File: config.mk
export PLATFORM = ihp-sg13g2
export DESIGN_NAME = led_driver
export DESIGN_NICKNAME = d
export VERILOG_FILES = /design/src/rtl/led_driver.sv
export SDC_FILE = /design/constraint.sdc
export NUM_CORES = 1
export LEC_CHECK = 0
export BUFFER_PORTS_ARGS = -buffer_cell sg13g2_buf_1
export CAP_MARGIN = 25
export CORE_ASPECT_RATIO = 1.5
export CORE_MARGIN = 20
export CORE_UTILIZATION = 54
export DETAILED_ROUTE_END_ITERATION = 8
export HOLD_SLACK_MARGIN = 0.05
export PLACE_DENSITY = 0.86
export SYNTH_ARGS = -nofsm -noshare
export SYNTH_HDL_FRONTEND = slang
export SYNTH_SLANG_ARGS = --single-unit
File: constraint.sdc
create_clock -name clock -period 2.35 [get_ports clock]
set_input_delay 0 -clock clock [delete_from_list [all_inputs] [get_ports clock]]
set_output_delay 0 -clock clock [all_outputs]
set_load 0.05 [all_outputs]
File: src/rtl/led_driver.sv
// led_driver: front-panel LED output stage with per-channel pulse stretching and glitch-free global PWM dimming.
// Stretch counters are built only when LED_STRETCH_EN is defined; otherwise channels pass straight through.
module led_driver #(
    parameter int N_LEDS         = 16,
    parameter int STRETCH_CYCLES = 4000000,
    parameter int PWM_BITS       = 4,
    parameter int PWM_PRESCALE   = 256
) (
    input  logic                clock,
    input  logic                reset_n,
    input  logic [N_LEDS-1:0]   led_in,
    input  logic [N_LEDS-1:0]   stretch_mask,
    input  logic [PWM_BITS-1:0] brightness,
    input  logic                lamp_test,
    output logic [N_LEDS-1:0]   led_pin,
    output logic [PWM_BITS-1:0] pwm_phase
);

    localparam int PRE_W = (PWM_PRESCALE > 1) ? $clog2(PWM_PRESCALE) : 1;
    localparam logic [PRE_W-1:0]    PRE_MAX   = PRE_W'(PWM_PRESCALE - 1);
    localparam logic [PRE_W-1:0]    PRE_ONE   = PRE_W'(1);
    localparam logic [PWM_BITS-1:0] PHASE_ONE = PWM_BITS'(1);

    logic [N_LEDS-1:0]   in_p0;
    logic [N_LEDS-1:0]   stretched;
    logic [PRE_W-1:0]    pre;
    logic                tick;
    logic [PWM_BITS-1:0] bright_act;
    logic                pwm_on;

    // Stage 0: raw LED levels registered into the logic clock domain
    always_ff @(posedge clock or negedge reset_n) begin
        if (!reset_n) begin
            in_p0 <= '0;
        end else begin
            in_p0 <= led_in;
        end
    end

`ifdef LED_STRETCH_EN
    localparam int CNT_W = $clog2(STRETCH_CYCLES + 1);
    localparam logic [CNT_W-1:0] CNT_LOAD = CNT_W'(STRETCH_CYCLES);
    localparam logic [CNT_W-1:0] CNT_ONE  = CNT_W'(1);

    logic [CNT_W-1:0] cnt_p1 [N_LEDS];

    function automatic logic [CNT_W-1:0] sat_dec(input logic [CNT_W-1:0] v);
        return (v == '0) ? v : v - CNT_ONE;
    endfunction

    // Stage 1: per-channel hold-off counters; a high input reloads, mask clear kills the stretch
    always_ff @(posedge clock or negedge reset_n) begin
        if (!reset_n) begin
            for (int i = 0; i < N_LEDS; i++) begin
                cnt_p1[i] <= '0;
            end
        end else begin
            for (int i = 0; i < N_LEDS; i++) begin
                if (!stretch_mask[i]) begin
                    cnt_p1[i] <= '0;
                end else if (in_p0[i]) begin
                    cnt_p1[i] <= CNT_LOAD;
                end else begin
                    cnt_p1[i] <= sat_dec(cnt_p1[i]);
                end
            end
        end
    end

    always_comb begin
        stretched = in_p0;
        for (int i = 0; i < N_LEDS; i++) begin
            stretched[i] = in_p0[i] | (cnt_p1[i] != '0);
        end
    end
`else
    logic unused_stretch_mask;
    assign unused_stretch_mask = ^stretch_mask;
    assign stretched           = in_p0;
`endif

    assign tick = (pre == PRE_MAX);

    // Brightness is only adopted as the phase wraps, so a period is never cut short or extended
    always_ff @(posedge clock or negedge reset_n) begin
        if (!reset_n) begin
            pre        <= '0;
            pwm_phase  <= '0;
            bright_act <= '1;
        end else if (tick) begin
            pre       <= '0;
            pwm_phase <= pwm_phase + PHASE_ONE;
            if (pwm_phase == '1) begin
                bright_act <= brightness;
            end
        end else begin
            pre <= pre + PRE_ONE;
        end
    end

    assign pwm_on = (bright_act == '1) || (pwm_phase < bright_act);

    // Stage 1: registered pin drive; lamp test overrides both stretch and dimming
    always_ff @(posedge clock or negedge reset_n) begin
        if (!reset_n) begin
            led_pin <= '0;
        end else begin
            led_pin <= lamp_test ? '1 : (stretched & {N_LEDS{pwm_on}});
        end
    end

endmodule

==> results of run 1 <==
-- layout make-up --
cell class,count,area share (%)
Sequential cell,48,58.9
Clock buffer,9,3.27
Timing Repair Buffer,77,19.0
Multi-Input combinational cell,70,18.0
Inverter,6,0.819
-- repair_timing --
action / 4_1_cts / 5_1_grt
endpoints found under the setup margin: 0 / 0
hold buffers: 22 / 0
endpoints found under the hold margin: 22 / 0
-- metal layers --
layer   global-route usage, %  share of wire (%)  routed length, um  vias to the layer above
Metal1                      -                  -                  -                      629
Metal4                  0.254                2.9                151                        0
Metal3                   7.06                 36               1870                       21
Metal5                      0                  0                  0                        -
Metal2                   17.1                 61               3180                      512
-- cell families after synthesis --
logic type	Yosys count	synth area share, %
AOI/OAI and AO/OA	21	6.20
xor gates and xnor gates	11	5.05
buffers and inverters	13	2.98
DFF	48	74.4
muxes	4	2.29
and+or+nand+nor	34	9.12
-- flip-flops by register name, summed over array words and instances, names as in the netlist --
signal,flops
led_pin,16
in_p0,16
pre,8
pwm_phase,4
bright_act,4
-- metrics by stage --
step | total power [mW] | area, um2
after floorplan | 1.14 | 3160
after global placement | 1.17 | 3500
after detailed placement | 1.17 | 3500
after CTS | 1.48 | 3990
after global routing | 1.52 | 3990
final | 1.48 | 3990
-- path summary, 6_finish.rpt --
check | to | cells past startpoint | slack, ns | start
worst max register to register | bright_act[2] | 4 | 1.12 | pre[0]
worst max-delay path | bright_act[2] | 4 | 1.12 | pre[0]
worst min register to register | pre[7] | 1 | 0.29 | pre[7]
max in group asynchronous | pwm_phase[3] | 4 | 1.47 | reset_n
worst min-delay path | in_p0[14] | 2 | 0.23 | led_in[14]
min in group asynchronous | led_pin[5] | 2 | 0.35 | reset_n
-- power by group --
group	total, mW	switching (mW)	internal [mW]
registers	1.10	0.00467	1.09
clock network	0.300	0.159	0.141
logic	0.0847	0.0489	0.0357
total	1.48	0.213	1.27
-- cell usage after synthesis, drive strengths merged --
master  instances
dfrbpq         48
nor2           20
o21ai          19
buf             7
xnor2           7
inv             6
mux2            4
nand2           4
xor2            4
and3            3
nand3           3
a21oi           1
a221oi          1
nand4           1
nor2b           1
nor3            1
or3             1
==> reports/results.tsv, run 1 <==
metric	value	unit
status	finished, final reports clean	
multi-input logic area	717	um2
Cell Count Post-Placement	179	
Synth-to-Final Area Change	26.2	%
pwr/cell area	371	mW/mm2
drt drc	0	
DIE HEIGHT	134	um
mapped cell area	0.00316	mm2
H-tree depth	3	
Max-slew headroom	90.3	%
post-CTS setup repair buffer count	0	
Rows	24	
total inserted antenna cells	0	
I/O pin count	59	
Synth cell types	19	
hpwl dp	3680	um
Well Taps	0	
max-fanout violation count	0	
die area	0.0137	mm2
Crit path largest cell delay	0.24	ns
DRT Wirelength	5210	um
worst path bufs/invs	0	
TritonCTS Buffers	9	
PortBufs	42	
final hold slack	0.229	ns
# clock sinks	48	
Synth area leader	dfrbpq_1	
Leak	131	nW
Fin. Hold Viols	0	
Clk Latency, worst-skew pair	0.23	ns
delay-heaviest family, CP	simple AND/OR/NAND/NOR gates	
Crit path required time	2.46	ns
DR vias	1162	
Avg Inst Size Synth	24.1	um2
pre-CTS setup slack	1.13	ns
global-route wire length before repair	8090	um
number of max-cap violations	0	
routed len/inst	24.8	um
sequential area share after synthesis	74.4	%
CTS Buffer Depth	2	
Worst Clk Skew	0.0102	ns
Net count, final	251	
final setup margin	1.12	ns
crit path capture type	flop	
post-layout minimum cycle time	1.23	ns
synthesized flop and latch total	48	
Setup CP Type	flop to flop	
Worst VDD drop	2.53	mV
CTS tree	built	
effective utilization at floorplan	56.3	%
Final Util	71.0	%
Slew @ Worst Pin	0.244	ns
GR Util All Layers	5.72	%
Setup-failing EPs final	0	
most common cell after layout, fill and taps aside	buf_1	
Reg area	0.00235	mm2
fillcell total	238	
RSZ-0062 raised after global routing	no	
fmax	813	MHz
Finished Layout Cells	210	
vias in the first global route	1198	
largest net degree at the start of global routing	9	
post-CTS sizing	0	
die width	102	um
commonest cells after routing, fill and taps aside	buf_1, dfrbpq_1, dlygate4sd3_1	
first drt pass iteration count	4	
most area-consuming cells after synthesis	dfrbpq_1, o21ai_1, nor2_1, xnor2_1, mux2_1	
Worst Hold Class	input port to flop	
setup_tns	0	ns
data arrival time of the critical path	1.34	ns
Clock Root Buffer	buf_4	
Core Region	0.00562	mm2
slowest CP cell	nand4_1	
GPL Wtd Cong	0.524	
initial antenna violation count	0	
Max Slew Vio Count	0	
Syn. warnings	1	
Post-Synthesis Cells	131	
share of layout cells above drive strength 1	4.76	%
Syn Nets	170	
period utilisation layout	52.3	%
antenna-violating nets left	0	
GRT Residual Overflow	0	
starting DRC count in detailed routing	57	
clock-pin slew on the worst setup and hold paths	0.05	ns
crit-path cells	nand4_1, nor3_2, and3_1, mux2_1	
top cell type's share of synthesized area	74.4	%
vias per cell	5.53	
CP Launch Type	flop	
Worst Path Max Fanout	5	
(Power assumes the default switching activity.)
==> run 2: changes to the inputs <==
Settings changed: CORE_UTILIZATION 54 to 50, PLACE_DENSITY 0.86 to 0.8.
Clock period 2.35 ns to 1.2 ns, I/O delays scaled along.
==> run 2 against run 1 <==
  * Sequential share of layout area shrank 0.053 points
  * Via count decreased by 2.8%
  * Routed wire length shrank 6.5%
==> reports/results.tsv, run 2 (same netlist as run 1, synthesis figures left out) <==
metric	value	unit
status	finished, final reports clean	
dpl cell area	0.00354	mm2
crit-path cells	and3_1, o21ai_1, buf_1, o21ai_1, nor2_1	
antenna-violating nets left	0	
Final Power	2.89	mW
Most common cell on crit path	o21ai_1	
Max Slew Vio Count	0	
GR Util All Layers	5.18	%
Worst Reg-to-Reg Cells	5	
DIE HEIGHT	137	um
H-tree depth	3	
total inserted antenna cells	0	
Setup CP Type	flop to flop	
Leak	157	nW
most common cell after layout, fill and taps aside	buf_1	
DR vias	1130	
PortBufs	42	
Worst Clk Skew	0.00488	ns
GRT Residual Overflow	0	
drt drc	0	
GPL Wtd Cong	0.514	
clock-pin slew on the worst setup and hold paths	0.04	ns
TritonCTS Buffers	9	
number of max-cap violations	0	
Worst Hold Class	input port to flop	
CTS Buffer Depth	2	
vias per cell	5.33	
hold path depth	3	
post-CTS setup repair buffer count	0	
data arrival time of the critical path	1.17	ns
CP Launch Type	flop	
pwr/cell area	723	mW/mm2
Clock Root Buffer	buf_4	
first drt pass iteration count	4	
vias in the first global route	1123	
Max-slew headroom	90.6	%
I/O pin count	59	
Fin. Hold Viols	0	
slowest CP cell	dfrbpq_1	
largest net degree at the start of global routing	9	
die area	0.0144	mm2
Crit path largest cell delay	0.24	ns
Rows	25	
Net count, final	253	
effective utilization at floorplan	52.0	%
period utilisation layout	89.2	%
top flop regs	in_p0: 16 flops, led_pin: 16 flops, pre: 8 flops	
Crit. path cell count	5	
Well Taps	0	
Crit path required time	1.30	ns
commonest cells after routing, fill and taps aside	buf_1, dfrbpq_1, nor2_1, dlygate4sd3_1, o21ai_1	
post-layout minimum cycle time	1.07	ns
DRT Wirelength	4870	um
crit path capture type	flop	
starting DRC count in detailed routing	77	
fin area	0.00399	mm2
delay-heaviest family, CP	compound AO/OA/AOI/OAI gates	
Synth-to-Final Area Change	26.3	%
Final Util	65.7	%
RSZ-0062 raised after global routing	no	
routed len/inst	23.0	um
Slew @ Worst Pin	0.236	ns
initial antenna violation count	0	
Worst VDD drop	3.86	mV
final hold slack	0.0641	ns
fmax	935	MHz
worst path bufs/invs	1	
global-route wire length before repair	7680	um
Setup-failing EPs final	0	
die width	105	um
hpwl dp	3740	um
share of layout cells above drive strength 1	6.60	%
setup_tns	0	ns
# clock sinks	48	
Core Region	0.00608	mm2
max-fanout violation count	0	
Worst Path Max Fanout	8	
CTS tree	built	
Clk Latency, worst-skew pair	0.23	ns
[run 2: per-stage QoR]
| step | worst slack, ns | instances |
|---|---|---|
| after floorplan | 0.114 | 131 |
| after global placement | 0.175 | 183 |
| after detailed placement | 0.154 | 183 |
| after CTS | 0.138 | 212 |
| after global routing | 0.0539 | 212 |
| final | 0.130 | 212 |
[run 2: worst register-to-register path: cells and delay by family, from the launching register on]
family	cells	stage delay, ns
and+or+nand+nor	2	0.21
DFF	1	0.24
buffers and inverters	1	0.21
AOI/OAI and AO/OA	2	0.29
[run 2: layout make-up]
class                   instances  area (um2)
repair buffers                 79         762
flip-flops and latches         48        2350
clock buffers                   9         131
inverters                       6        32.7
fillers                       289        2080
multi-input cells              70         717
[run 2: worst paths after layout]
| kind | from | end | slack [ns] |
|---|---|---|---|
| min in group asynchronous | reset_n | bright_act[1] | 0.08 |
| worst min-delay path | lamp_test | led_pin[2] | 0.06 |
| worst max register to register | pwm_phase[2] | led_pin[8] | 0.13 |
| worst min register to register | pre[4] | pre[4] | 0.28 |
| max in group asynchronous | reset_n | in_p0[13] | 0.74 |
| worst max-delay path | pwm_phase[2] | led_pin[8] | 0.13 |
[run 2: where the power goes]
group          internal, mW  switching (mW)  total (mW)
combinational        0.0683          0.0933       0.162
clock                 0.275           0.302       0.577
sequential             2.14         0.00790        2.15
[run 2: layer usage]
layer / global-route usage (%) / wire length (um) / vias to the layer above
Metal1: - / - / 634
Metal2: 15.6 / 3010 / 482
Metal3: 6.29 / 1810 / 14
Metal4: 0 / 47 / 0
Metal5: 0 / 0 / -
[run 2: what timing repair did]
item | CTS | global route
hold buffers | 20 | 0
endpoints found under the hold margin | 20 | 0
resized for setup | 0 | 0
setup endpoints to repair | 0 | 0
==> run 3: changes to the inputs <==
Clock period 1.2 ns to 1 ns, I/O delays scaled along.
==> run 3 against run 2 <==
  * Total power up 24%
  * Fmax is 8.8% higher
  * Clock power up 39%
  * Die area did not move
  * Core utilization up 3.3 points
  * Count of clock-buffer cells in the layout is 7 higher
  * Cell count is 8.5% higher
  * Critical path type unchanged
  * Highest routed layer unchanged
==> reports/results.tsv, run 3 (same netlist as run 1, synthesis figures left out) <==
metric	value	unit
CTS Buffer Depth	2	
Worst R2R End	bright_act[1]	
wire length on Metal2	3220	um
Worst Clk Skew	0.00608	ns
number of max-cap violations	0	
GPL Wtd Cong	0.515	
Crit path required time	1.11	ns
share of layout cells above drive strength 1	12.2	%
I/O pin count	59	
Core Region	0.00608	mm2
Worst Path Max Fanout	4	
r2r setup slk	0.02	ns
H-tree depth	3	
TritonCTS Buffers	9	
RR Startpoint	pre[1]	
RSZ-0062 raised after global routing	yes	
first drt pass iteration count	4	
Final Power	3.58	mW
post-layout minimum cycle time	0.983	ns
Setup CP Type	flop to flop	
GRT Residual Overflow	0	
Fin. Hold Viols	0	
clock-pin slew on the worst setup and hold paths	0.05	ns
Setup-failing EPs final	0	
status	finished, final reports clean	
vias per cell	5.19	
DIE HEIGHT	137	um
Slew @ Worst Pin	0.238	ns
drt drc	0	
PortBufs	42	
Net count, final	264	
crit path capture type	flop	
Worst VDD drop	8.91	mV
GR Util All Layers	5.26	%
Clock Root Buffer	buf_4	
Cell Count Post-Placement	187	
Well Taps	0	
max-fanout violation count	0	
vias in the first global route	1230	
total inserted antenna cells	0	
die width	105	um
top flop regs	in_p0: 16 flops, led_pin: 16 flops, pre: 8 flops	
initial antenna violation count	0	
data arrival time of the critical path	1.10	ns
commonest cells after routing, fill and taps aside	buf_1, dfrbpq_1, dlygate4sd3_1	
# clock sinks	48	
max layer used	Metal4	
pwr/cell area	854	mW/mm2
CTS tree	built	
fmax	1020	MHz
Max Slew Vio Count	0	
Clk Latency, worst-skew pair	0.23	ns
Worst Reg-to-Reg Cells	4	
Leak	150	nW
hpwl dp	3840	um
DR WL Metal3	1720	um
largest net degree at the start of global routing	9	
Max-slew headroom	90.5	%
Metal4 wire length	78	um
global-route wire length before repair	7810	um
routed len/inst	21.9	um
CP Launch Type	flop	
Finished Layout Cells	230	
antenna-violating nets left	0	
most common cell after layout, fill and taps aside	buf_1	
Rows	25	
starting DRC count in detailed routing	61	
DRT Wirelength	5030	um
DR vias	1194	
die area	0.0144	mm2
period utilisation layout	98.3	%
Worst Hold Class	input port to asynchronous set/reset pin	
effective utilization at floorplan	52.0	%
Synth-to-Final Area Change	32.6	%
run 3: final cells by class:
cell class,count,area (um2)
clock buffer,16,181
fill,264,1890
multi-input combinational,70,720
inverter,6,32.7
sequential,48,2360
timing repair buffer,90,894
run 3: metrics by stage:
stage	util, %	TNS (ns)	cell area (um2)	setup slack [ns]	hold slack (ns)
CTS	67.8	-0.0160	4120	-0.0156	0.0990
global route	69.0	-0.119	4190	-0.0353	0.0977
floorplan	-	-0.199	3180	-0.0499	0.0322
global placement	59.1	0	3590	0.0304	0.0853
finish	69.0	0	4190	0.0168	0.0867
detailed placement	59.1	-0.183	3590	-0.0536	0.0841
run 3: critical path, cell delays in order (launching register included):
cell and delay, ns:
dfrbpq_1 0.20, nand4_1 0.18, nor3_2 0.11, and3_2 0.20, mux2_1 0.17
run 3: how the worst max path moves through the flow:
stage,start,endpoint,cells past startpoint
2_1_floorplan,pre[0],bright_act[2],5
3_3_place_gp,pre[3],bright_act[3],4
3_5_place_dp,pre[3],pwm_phase[2],5
4_1_cts,pre[2],pwm_phase[2],5
5_1_grt,pre[1],bright_act[1],4
6_report,pre[1],bright_act[1],4
run 3: routing by layer:
layer / track usage, % / up-vias
Metal5: 0 / -
Metal1: - / 668
Metal3: 6.29 / 13
Metal2: 15.9 / 513
Metal4: 0 / 0
run 3: repair_timing:
item / CTS / global route
setup buffers: 0 / 7
hold endpoints to repair: 23 / 0
hold buffers: 21 / 0
resized for setup: 3 / 6
setup endpoints to repair: 13 / 16
pin swaps: 2 / 4
run 3: report_power, final:
| part | internal, mW | switching, mW |
|---|---|---|
| registers | 2.57 | 0.00950 |
| clock network | 0.409 | 0.392 |
| logic | 0.0864 | 0.113 |
| total | 3.06 | 0.515 |
